**src/rtl/nibble_adder_pkg.sv**
```systemverilog
// rtl/nibble_adder_pkg.sv - shared types and constants for the nibble-serial adder
package nibble_adder_pkg;

    typedef enum logic [1:0] {
        IDLE = 2'd0,
        RUN  = 2'd1,
        DONE = 2'd2
    } state_e;

    localparam int NIB_W = 4;

    // Never returns less than 1 so a counter always has at least one bit.
    function automatic int clog2(input int value);
        int r;
        int v;
        r = 0;
        v = value - 1;
        while (v > 0) begin
            r++;
            v = v >> 1;
        end
        return (r < 1) ? 1 : r;
    endfunction

endpackage

```
**src/rtl/nibble_add_slice.sv**
```systemverilog
// rtl/nibble_add_slice.sv - combinational 4-bit adder slice, a+b+ci -> {co,s}
module nibble_add_slice
    import nibble_adder_pkg::*;
(
    input  logic [NIB_W-1:0] a_i,
    input  logic [NIB_W-1:0] b_i,
    input  logic             ci_i,
    output logic [NIB_W-1:0] s_o,
    output logic             co_o
);

    assign {co_o, s_o} = {1'b0, a_i} + {1'b0, b_i} + (NIB_W+1)'(ci_i);

endmodule

```
**src/rtl/nibble_serial_adder_ctrl.sv**
```systemverilog
// rtl/nibble_serial_adder_ctrl.sv - multi-cycle WIDTH-bit adder over one 4-bit slice
// Optional subtract mode (port sub_i) enabled by defining NIBBLE_ADDER_SUB_EN.
module nibble_serial_adder_ctrl
    import nibble_adder_pkg::*;
#(
    parameter int WIDTH = 16
) (
    input  logic             clk_i,
    input  logic             rst_i,
    input  logic             start_i,
    input  logic [WIDTH-1:0] a_i,
    input  logic [WIDTH-1:0] b_i,
    input  logic             cin_i,
`ifdef NIBBLE_ADDER_SUB_EN
    input  logic             sub_i,
`endif
    output logic             busy_o,
    output logic             done_o,
    output logic [WIDTH-1:0] sum_o,
    output logic             cout_o
);

    localparam int NIBBLES = WIDTH / NIB_W;
    localparam int CNT_W   = clog2(NIBBLES);
    localparam logic [CNT_W-1:0] LAST_CNT = CNT_W'(NIBBLES - 1);

    state_e             state_q;
    logic [CNT_W-1:0]   cnt_q;
    logic [WIDTH-1:0]   a_sh_q;
    logic [WIDTH-1:0]   b_sh_q;
    logic               carry_q;
    logic [WIDTH-1:0]   acc_q;
    logic [WIDTH-1:0]   acc_d;
    logic [WIDTH-1:0]   sum_q;
    logic               cout_q;
    logic               busy_q;
    logic               done_q;

    logic [WIDTH-1:0]   b_cap;
    logic               cin_cap;
    logic [NIB_W-1:0]   slice_s;
    logic               slice_co;

`ifdef NIBBLE_ADDER_SUB_EN
    // Subtract as a + ~b + 1; the caller's carry-in is ignored in this mode.
    assign b_cap   = sub_i ? ~b_i : b_i;
    assign cin_cap = sub_i ? 1'b1 : cin_i;
`else
    assign b_cap   = b_i;
    assign cin_cap = cin_i;
`endif

    nibble_add_slice u_slice (
        .a_i  (a_sh_q[NIB_W-1:0]),
        .b_i  (b_sh_q[NIB_W-1:0]),
        .ci_i (carry_q),
        .s_o  (slice_s),
        .co_o (slice_co)
    );

    // Partial results collect here and only reach sum_o on the final nibble.
    always_comb begin
        acc_d = acc_q;
        for (int i = 0; i < NIBBLES; i++) begin
            if (cnt_q == CNT_W'(i)) begin
                acc_d[i*NIB_W +: NIB_W] = slice_s;
            end
        end
    end

    always_ff @(posedge clk_i) begin
        if (rst_i) begin
            state_q <= IDLE;
            cnt_q   <= '0;
            a_sh_q  <= '0;
            b_sh_q  <= '0;
            carry_q <= 1'b0;
            acc_q   <= '0;
            sum_q   <= '0;
            cout_q  <= 1'b0;
            busy_q  <= 1'b0;
            done_q  <= 1'b0;
        end else begin
            case (state_q)
                IDLE: begin
                    done_q <= 1'b0;
                    if (start_i) begin
                        a_sh_q  <= a_i;
                        b_sh_q  <= b_cap;
                        carry_q <= cin_cap;
                        cnt_q   <= '0;
                        acc_q   <= '0;
                        busy_q  <= 1'b1;
                        state_q <= RUN;
                    end
                end
                RUN: begin
                    a_sh_q  <= a_sh_q >> NIB_W;
                    b_sh_q  <= b_sh_q >> NIB_W;
                    carry_q <= slice_co;
                    cnt_q   <= cnt_q + CNT_W'(1);
                    acc_q   <= acc_d;
                    if (cnt_q == LAST_CNT) begin
                        sum_q   <= acc_d;
                        cout_q  <= slice_co;
                        busy_q  <= 1'b0;
                        done_q  <= 1'b1;
                        state_q <= DONE;
                    end
                end
                DONE: begin
                    done_q  <= 1'b0;
                    state_q <= IDLE;
                end
                default: begin
                    busy_q  <= 1'b0;
                    done_q  <= 1'b0;
                    state_q <= IDLE;
                end
            endcase
        end
    end

    assign busy_o = busy_q;
    assign done_o = done_q;
    assign sum_o  = sum_q;
    assign cout_o = cout_q;

endmodule
```
**config.mk**
```make
export PLATFORM = asap7
export DESIGN_NAME = nibble_serial_adder_ctrl
export DESIGN_NICKNAME = d
export VERILOG_FILES = /design/src/rtl/nibble_adder_pkg.sv /design/src/rtl/nibble_add_slice.sv /design/src/rtl/nibble_serial_adder_ctrl.sv
export SDC_FILE = /design/constraint.sdc
export NUM_CORES = 1
export LEC_CHECK = 0
export BUFFER_PORTS_ARGS = -buffer_cell BUFx4_ASAP7_75t_R
export CAP_MARGIN = 10
export CORE_AREA = 1 1 11.3 11.5
export CORNER = WC
export DETAILED_ROUTE_END_ITERATION = 8
export DIE_AREA = 0 0 12.3 12.5
export PLACE_DENSITY = 0.72
export SLEW_MARGIN = 20
export SYNTH_ARGS = -nofsm -noshare
export SYNTH_HDL_FRONTEND = slang
export SYNTH_HIERARCHICAL = 1
export SYNTH_MINIMUM_KEEP_SIZE = 0
export SYNTH_SLANG_ARGS = --single-unit
```
**constraint.sdc**
```tcl
# times in ps, capacitances in fF
create_clock -name clk_i -period 1110 [get_ports clk_i]
set_clock_uncertainty 20 [all_clocks]
set_input_delay 111 -clock clk_i [delete_from_list [all_inputs] [get_ports clk_i]]
set_output_delay 111 -clock clk_i [all_outputs]
set_load 2 [all_outputs]
```
==> impl_metrics.csv, run 1 <==
group,metric,value,unit
outcome,outcome,"completed",
global_route,top_usage_layer,"M2",
sta,hold-worst-slack,26.2,ps
sta,layout_min_cycle_time,632,ps
setup_path,worstPathArrival,683,ps
power,switching_share,0.277,
synth,yosys.area_share.adder,0.0198,
route,wl_per_cell,1.62,um
finish,fin_nets,417,
synth,synth_fp_nets,407,
route,m2Wirelength,287,um
run,maxCapViolCount,0,
clocking,cts-buffers-inserted,9,
setup_path,reg2regPathDepth,6,
route,drc_errors,0,
power,power_frac_clock,0.324,
sta,worstMarginPinSlew,220,ps
setup_path,endpoint_kind,"flop",
setup_path,max_stage_delay,180,ps
route,wl_m4,77,um
global_route,grt_max_degree,33,
clocking,clock_latency,98,ps
placement,gp_congestion,0.519,
worst_hold_path,worst_hold_path_type,"in2reg",
clocking,cts_tree,"built",
synth,avgSynthCellArea,0.128,um^2
power,internal_power,90.0,uW
synth,yosys-top-cells-area,"DFFHQNx1 42%, OAI22x1 7.7%, INVx1 6.5%",
synth,synth_top_area_share,0.421,
synth,ys_seq_elements,68,
sta,slew_headroom,0.312,
synth,synth-xor-area-share,0.0139,
sta,final_hold_viol_count,0,
clocking,clk_pin_slew_worst_paths,60,ps
route,drt-initial-drc-count,91,
synth,yosysMostFrequentCell,"INVx1",
global_route,grtUsagem2,0.135,
sta,max_freq,1.58,GHz
die,ios,55,
setup_path,r2r-end,"a_sh_q[11]",
global_route,gr-usage-m3,0.121,
sta,setup_viol,0,
setup_path,cp_slowest_cell,"DFFHQNx1",
global_route,m4_usage,0.0317,
synth,synthSimpleGateAreaFrac,0.111,
synth,ys_seq_area_frac,0.421,
synth,ys.flop_type,"DFFHQNx1",
clocking,root_buffer,"BUFx2",
clocking,postCtsSetupBuffers,0,
die,rows,38,
synth,synth_common_cells,"70 x INVx1, 68 x DFFHQNx1, 37 x BUFx2",
clocking,post_cts_resized,0,
clocking,htreeDepth,3,
route,dr.pass1.iters,4,
route,avgViaCountPerCell,6.43,
setup_path,required,1160,ps
setup_path,critPathMaxFanout,20,
global_route,grt_pass1_vias,2805,
global_route,grt_first_pass_wirelength,1.25,mm
synth,synth_comb_area_leader,"compound AO/OA/AOI/OAI gates",
die,dieArea,154,um^2
setup_path,worstPathCellList,"INVx2, OAI21x1, NAND2x2, BUFx10, BUFx10, OAI22x1",
power,p_leak,663,nW
setup_path,critPathLaunch,"state_q[0]",
placement,placement.io_buffers,54,
finish,final_util,0.495,
sta,report.final.slew_viol_count,0,
sta,fin_crit_sh,0.570,
route,antenna_left,0,
route,wl_m3,355,um
power,irDropWorstVdd,0.741,mV
setup_path,worst-path-buf-inv,3,
power,p_per_area,2410,nW/um^2
die,core_area,105,um^2
synth,synthArstFlopShare,0,
finish,num_antenna_cells,0,
sta,rsz0062_at_grt,"false",
setup_path,reg2reg_from,"state_q[0]",
setup_path,endpoint,"a_sh_q[11]",
setup_path,worst-path-stages,6,
power,total_power,125,uW
synth,synth_cell_types,29,
clocking,ctsHoldBuffers,0,
finish,syn_to_final_growth,10.5,%
setup_path,critPathLaunchType,"flop",
setup_path,critical_path_class,"reg2reg",
synth,yosysTopAreaCell,"DFFHQNx1",
placement,dp.cells,442,
clocking,clockBufferDepth,2,
finish,final_cells,460,
die,die_h,12.5,um
synth,synth_compound_area_frac,0.256,
setup_path,timing.critical_path.mode_cell,"BUFx10",
clocking,cts.sinks,68,
synth,syn_area,47.1,um^2
placement,dp_hpwl,552,um
synth,synth_cells,369,
power,switching_power,34.8,uW
global_route,grt_usage,0.0629,
die,initial_core_util,0.448,
route,routed_wl,743,um
setup_path,ff2ff_setup_slack,478,ps
power,seqPwrFrac,0.509,
synth,yosysWarnings,33,
die,die_w,12.3,um
route,num_vias,2960,
global_route,grt_overflow_total,0,
setup_path,critPathTopFamily,"buffers and inverters",
sta,tns,0,ps
finish,drive_gt1_frac,0.339,
power,pwr-share-comb,0.168,
==> registers in the layout, summed over array words and instances (netlist names) <==
| register | flops |
|---|---|
| a_sh_q | 16 |
| b_sh_q | 16 |
| sum_o | 16 |
| acc_q | 12 |
| cnt_q | 2 |
| state_q | 2 |
| busy_o | 1 |
| carry_q | 1 |
| cout_o | 1 |
| done_o | 1 |
==> cell families (layout without fill, tap and decap cells) <==
kind of cell	after synthesis	after routing
simple gates	59	59
buf+inv	133	148
flops	68	68
fa+ha+maj	6	6
compound gates	99	99
xor+xnor	4	4
==> layout make-up <==
cell class / instances / area [um^2]
tap: 76 / 2.22
sequential: 68 / 19.8
clock buffer: 11 / 1.30
fill: 567 / 53.2
clock inverter: 5 / 0.481
inverter: 73 / 3.25
timing repair buffer: 59 / 6.14
multi-input combinational: 168 / 18.9
==> how the worst min path moves through the flow <==
stage          startpoint         end  cells after the start
6_report          a_i[12]  a_sh_q[12]                      2
5_1_grt           a_i[12]  a_sh_q[12]                      2
4_1_cts           b_i[13]  b_sh_q[13]                      2
3_5_place_dp    b_sh_q[6]   b_sh_q[6]                      1
3_3_place_gp    b_sh_q[4]   b_sh_q[4]                      1
2_1_floorplan   b_sh_q[4]   b_sh_q[4]                      1
==> through the flow <==
step	instance area, um^2	setup WS, ps
2_1_floorplan	47.1	635
3_3_place_gp	49.9	528
5_1_grt	52.1	455
3_5_place_dp	49.9	518
6_report	52.1	478
4_1_cts	51.7	497
==> power groups by stage <==
stage,Clock [mW],Sequential [mW],Combinational [mW]
final,0.0406,0.0638,0.0211
after global routing,0.0434,0.0641,0.0222
after CTS,0.0413,0.0639,0.0207
after detailed placement,0,0.0663,0.0207
after global placement,0,0.0662,0.0205
after floorplan,0,0.0653,0.0186
==> worst reg2reg max path: stages (launching register included) <==
cell and delay (ps):
DFFHQNx1 180, INVx2 101, OAI21x1 111, NAND2x2 58, BUFx10 62, BUFx10 49, OAI22x1 24
==> cell usage in the layout (no fill, tap or decap), types with 2 or more instances in the layout <==
master    Yosys  routed
INVx1        70      70
DFFHQNx1     68      68
BUFx4         0      54
OAI22x1      25      25
AO32x1       24      24
NAND2x1      17      17
OR3x1        17      17
OA21x2       17      17
OA211x2      15      15
AND3x1       12      12
BUFx2        37      12
AND2x2        9       9
AOI21x1       9       9
MAJx2         4       4
AO22x1        3       3
AO21x1        3       3
INVx3         1       3
BUFx10        0       3
INVx2         2       2
OAI21x1       2       2
OR2x2         2       2
INVx6         0       2
XNOR2x2       2       2
FAx1          2       2
==> layer usage <==
layer / up-vias / part of all wire
M4: 29 / 0.10
M2: 1574 / 0.39
M5: 0 / 0.031
M1: 1217 / -
M3: 140 / 0.48
M7: - / 0
M6: 0 / 0
Note: power is estimated with default switching activity, not from simulation.
==> inputs of run 2 (changes only) <==
PLACE_DENSITY = 0.74   (was 0.72)
clock period = 550 ps   (was 1110 ps; I/O delays follow)
==> run 2 against run 1 <==
Sequential share of layout area shrank 3.1 points. Routed wire length grew 8.1%. Cell count grew 12%. Combinational power grew 130%. Worst hold slack lost 17 ps. Critical path depth grew 3. Utilization grew 4.4 points. Register-to-register slack lost 400 ps. Sequential cell count is the same. Clock power grew to 2.7 times the previous value. Sequential power grew 100%. Critical endpoint is now cout_o.
==> impl_metrics.csv, run 2 (synthesized netlist as in run 1, its figures left out) <==
group,metric,value,unit
setup_path,worst-path-buf-inv,3,
outcome,outcome,"completed",
die,core_area,105,um^2
placement,dp_hpwl,586,um
sta,report.final.slew_viol_count,0,
setup_path,endpoint_kind,"flop",
power,p_per_area,5040,nW/um^2
die,die_h,12.5,um
die,ios,55,
setup_path,cp_slowest_cell,"DFFHQNx1",
clocking,clock_latency,99,ps
clocking,root_buffer,"BUFx2",
clocking,ctsHoldBuffers,49,
route,drc_errors,0,
setup_path,worstPathCellList,"INVx1, FAx1, INVx3, FAx1, INVx1, MAJx2, MAJx2, OR2x2, OA211x2",
global_route,grt_overflow_total,0,
run,maxCapViolCount,0,
die,rows,38,
route,antenna_left,0,
global_route,grt_first_pass_wirelength,1.35,mm
die,die_w,12.3,um
setup_path,required,625,ps
sta,setup_viol,0,
clocking,clk_pin_slew_worst_paths,58,ps
die,dieArea,154,um^2
finish,num_antenna_cells,0,
sta,fin_crit_sh,0.866,
route,wl_per_cell,1.56,um
route,dr.pass1.iters,3,
worst_hold_path,whs_path_depth,4,
finish,final_common_cell,"INVx1",
placement,gp_congestion,0.508,
sta,max_freq,2.10,GHz
route,avgViaCountPerCell,6.19,
power,total_power,286,uW
global_route,grt_max_degree,29,
clocking,cts_tree,"built",
setup_path,ff2ff_setup_slack,73,ps
route,m2Wirelength,296,um
clocking,clockBufferDepth,2,
setup_path,critPathLaunchType,"flop",
clocking,cts-buffers-inserted,9,
global_route,grt_usage,0.0683,
setup_path,critical_path_class,"reg2reg",
sta,layout_min_cycle_time,477,ps
finish,syn_to_final_growth,20.3,%
clocking,postCtsSetupBuffers,0,
sta,worstMarginPinSlew,219,ps
route,drt-initial-drc-count,132,
clocking,cts.sinks,68,
sta,rsz0062_at_grt,"false",
placement,placement.io_buffers,54,
setup_path,critPathMaxFanout,2,
worst_hold_path,hp-start,"start_i",
finish,final_cells,515,
clocking,post_cts_resized,0,
sta,tns,0,ps
finish,fin_nets,472,
sta,slew_headroom,0.316,
route,num_vias,3189,
placement,dp.cells,449,
finish,final_cell_mix,"70 x INVx1, 68 x DFFHQNx1, 67 x BUFx2",
route,routed_wl,803,um
setup_path,reg2regPathDepth,9,
clocking,htreeDepth,3,
setup_path,r2r-end,"cout_o",
die,initial_core_util,0.448,
finish,drive_gt1_frac,0.421,
route,wl_m3,404,um
setup_path,critPathTopFamily,"adder cells",
worst_hold_path,hold_path_end,"b_sh_q[11]",
power,p_leak,731,nW
route,wl_m4,74,um
worst_hold_path,worst_hold_path_type,"in2reg",
sta,final_hold_viol_count,0,
finish,final_util,0.538,
setup_path,max_stage_delay,95,ps
setup_path,worstPathArrival,552,ps
power,irDropWorstVdd,1.78,mV
global_route,grt_pass1_vias,3063,
setup_path,reg2reg_from,"b_sh_q[0]",
-- run 2: layer usage --
metal  track usage  vias to the layer above  part of all wire
M7               0                        -                 0
M6               0                        0                 0
M3           0.140                      152              0.50
M1               -                     1328                 -
M2           0.136                     1680              0.37
M4          0.0372                       29             0.092
M5          0.0209                        0             0.034
-- run 2: worst min-delay path, cell delays in order --
cell and delay (ps):
BUFx4 31, OAI21x1 18, NAND2x2 34, OAI22x1 19
-- run 2: area by class of cell --
cell class	count	area (um^2)
Inverter	73	3.25
Timing Repair Buffer	114	10.0
Clock inverter	1	0.102
Tap cell	76	2.22
Multi-Input combinational cell	168	18.9
Clock buffer	15	2.41
Sequential cell	68	19.8
Fill cell	526	48.6
-- run 2: through the flow --
stage | worst slack, ps | hold slack (ps) | cell area, um^2
after global routing | 55.0 | 4.24 | 56.7
after CTS | 74.5 | 0.907 | 56.6
final | 73.4 | 9.29 | 56.7
after detailed placement | 82.7 | 57.0 | 50.5
after floorplan | 74.7 | 47.2 | 47.1
after global placement | 91.5 | 55.5 | 50.5
-- run 2: how the worst max path moves through the flow --
| stage | start | endpoint | slack, ps | depth (start not counted) |
|---|---|---|---|---|
| 2_1_floorplan | b_sh_q[0] | cout_o | 75 | 10 |
| 3_3_place_gp | b_sh_q[0] | cout_o | 91 | 9 |
| 3_5_place_dp | b_sh_q[0] | cout_o | 83 | 9 |
| 4_1_cts | b_sh_q[0] | cout_o | 74 | 9 |
| 5_1_grt | state_q[0] | acc_q[11] | 55 | 5 |
| 6_report | b_sh_q[0] | cout_o | 73 | 9 |
-- run 2: report_power, final --
group | internal, mW | switching (mW)
sequential | 0.123 | 0.00451
combinational | 0.0240 | 0.0230
clock | 0.0676 | 0.0425
==> inputs of run 3 (changes only) <==
CORE_AREA = 1 1 9.4 13.7   (was 1 1 11.3 11.5)
CTS_CLUSTER_SIZE = 25   (was unset)
DIE_AREA = 0 0 10.4 14.7   (was 0 0 12.3 12.5)
PLACE_DENSITY = 0.75   (was 0.74)
==> run 3 against run 2 <==
Combinational power down 4.2%. Cell count down 3.7%. Non-clock buffer count down 34. Fmax about the same. Largest cell class unchanged.
==> impl_metrics.csv, run 3 (synthesized netlist as in run 1, its figures left out) <==
group,metric,value,unit
run,maxCapViolCount,0,
die,dieArea,153,um^2
global_route,grt_overflow_total,0,
die,ios,55,
power,power_frac_clock,0.345,
clocking,htreeDepth,3,
sta,layout_min_cycle_time,476,ps
worst_hold_path,worst_hold_path_type,"in2reg",
placement,placement.io_buffers,54,
sta,report.final.slew_viol_count,0,
power,total_power,265,uW
finish,postLayoutCellArea,54.3,um^2
route,routed_wl,787,um
global_route,grt_max_degree,29,
power,internal_power,198,uW
die,die_w,10.4,um
placement,gp_congestion,0.530,
finish,num_antenna_cells,0,
global_route,grt_first_pass_wirelength,1.32,mm
placement,dp_hpwl,583,um
setup_path,critical_path_class,"reg2reg",
finish,final_cell_mix,"70 x INVx1, 68 x DFFHQNx1, 63 x BUFx4",
die,die_h,14.7,um
clocking,post_cts_resized,0,
die,initial_core_util,0.453,
die,core_area,104,um^2
clocking,cts-buffers-inserted,9,
clocking,cts_tree,"built",
sta,tns,0,ps
setup_path,worstPathArrival,520,ps
sta,final_hold_viol_count,0,
route,drc_errors,0,
sta,hold-worst-slack,7.22,ps
finish,syn_to_final_growth,15.3,%
setup_path,endpoint_kind,"flop",
power,switching_power,66.7,uW
finish,final_common_cell,"INVx1",
route,wl_per_cell,1.59,um
setup_path,critPathMaxFanout,17,
clocking,ctsHoldBuffers,17,
route,num_vias,3022,
power,switching_share,0.252,
finish,final_cells,496,
finish,drive_gt1_frac,0.371,
power,pwr-share-comb,0.172,
clocking,root_buffer,"BUFx4",
route,dr.pass1.iters,2,
route,avgViaCountPerCell,6.09,
setup_path,critPathLaunchType,"flop",
placement,place_area,50.7,um^2
global_route,grt_pass1_vias,3044,
placement,dp.cells,462,
global_route,grt_usage,0.0670,
sta,slew_headroom,0.475,
power,p_leak,692,nW
route,drt-initial-drc-count,107,
sta,rsz0062_at_grt,"false",
power,seqPwrFrac,0.484,
clocking,cts.sinks,68,
sta,fin_crit_sh,0.866,
clocking,clk_pin_slew_worst_paths,33,ps
die,rows,46,
power,p_per_area,4880,nW/um^2
sta,setup_viol,0,
route,antenna_left,0,
power,irDropWorstVdd,1.56,mV
clocking,clockBufferDepth,2,
clocking,clock_latency,90,ps
sta,worstMarginPinSlew,168,ps
clocking,postCtsSetupBuffers,0,
sta,max_freq,2.10,GHz
setup_path,required,594,ps
outcome,outcome,"completed",
finish,n_fill_cell,526,
finish,fin_nets,438,
[run 3: changes by cell type in the layout (fill, tap and decap cells not counted)]
cell	before	now
BUFx3	0	2
INVx3	1	3
INVx5	1	0
BUFx4f	2	0
BUFx24	3	1
BUFx6f	1	0
BUFx10	1	4
BUFx5	1	0
BUFx2	67	23
BUFx4	54	63
[run 3: final timing paths]
path                to       start  depth (start not counted)  slack, ps
max reg2reg  a_sh_q[2]  state_q[0]                          6         74
min reg2reg  b_sh_q[4]   b_sh_q[4]                          1         56
max          a_sh_q[2]  state_q[0]                          6         74
min          b_sh_q[4]      b_i[4]                          4          7
[run 3: area by class of cell]
type	instances	area [um^2]	area share
clock buffers	13	1.84	0.0338
clock inverters	2	0.146	0.00269
inverters	73	3.25	0.0599
multi-input cells	168	18.9	0.347
flip-flops and latches	68	19.8	0.365
well taps	92	2.68	0.0494
repair buffers	80	7.70	0.142
[run 3: power by group through the flow]
stage | logic (mW) | clock network [mW] | registers, mW
after floorplan | 0.0371 | 0 | 0.132
after global placement | 0.0424 | 0 | 0.132
after detailed placement | 0.0430 | 0 | 0.133
after CTS | 0.0447 | 0.0918 | 0.128
after global routing | 0.0475 | 0.0958 | 0.128
final | 0.0455 | 0.0914 | 0.128
[run 3: metrics by stage]
| step | setup slack (ps) | util |
|---|---|---|
| finish | 73.8 | 0.522 |
| global route | 58.9 | 0.522 |
| CTS | 80.4 | 0.518 |
| detailed placement | 84.2 | 0.487 |
| global placement | 94.9 | 0.487 |
| floorplan | 74.7 | - |
[run 3: worst max-delay path, cell delays in order, from the launching register on]
cell and delay, ps:
DFFHQNx1 88, INVx2 49, OAI21x1 100, NAND2x2 55, BUFx10 59, BUFx10 46, OAI22x1 22
[run 3: metal layers]
layer,wire (um),global-route usage,vias to the layer above
M6,0,0,0
M1,-,-,1259
M3,429,0.151,127
M4,70,0.0318,31
M5,27,0.0265,0
M7,0,0,-
M2,260,0.115,1605
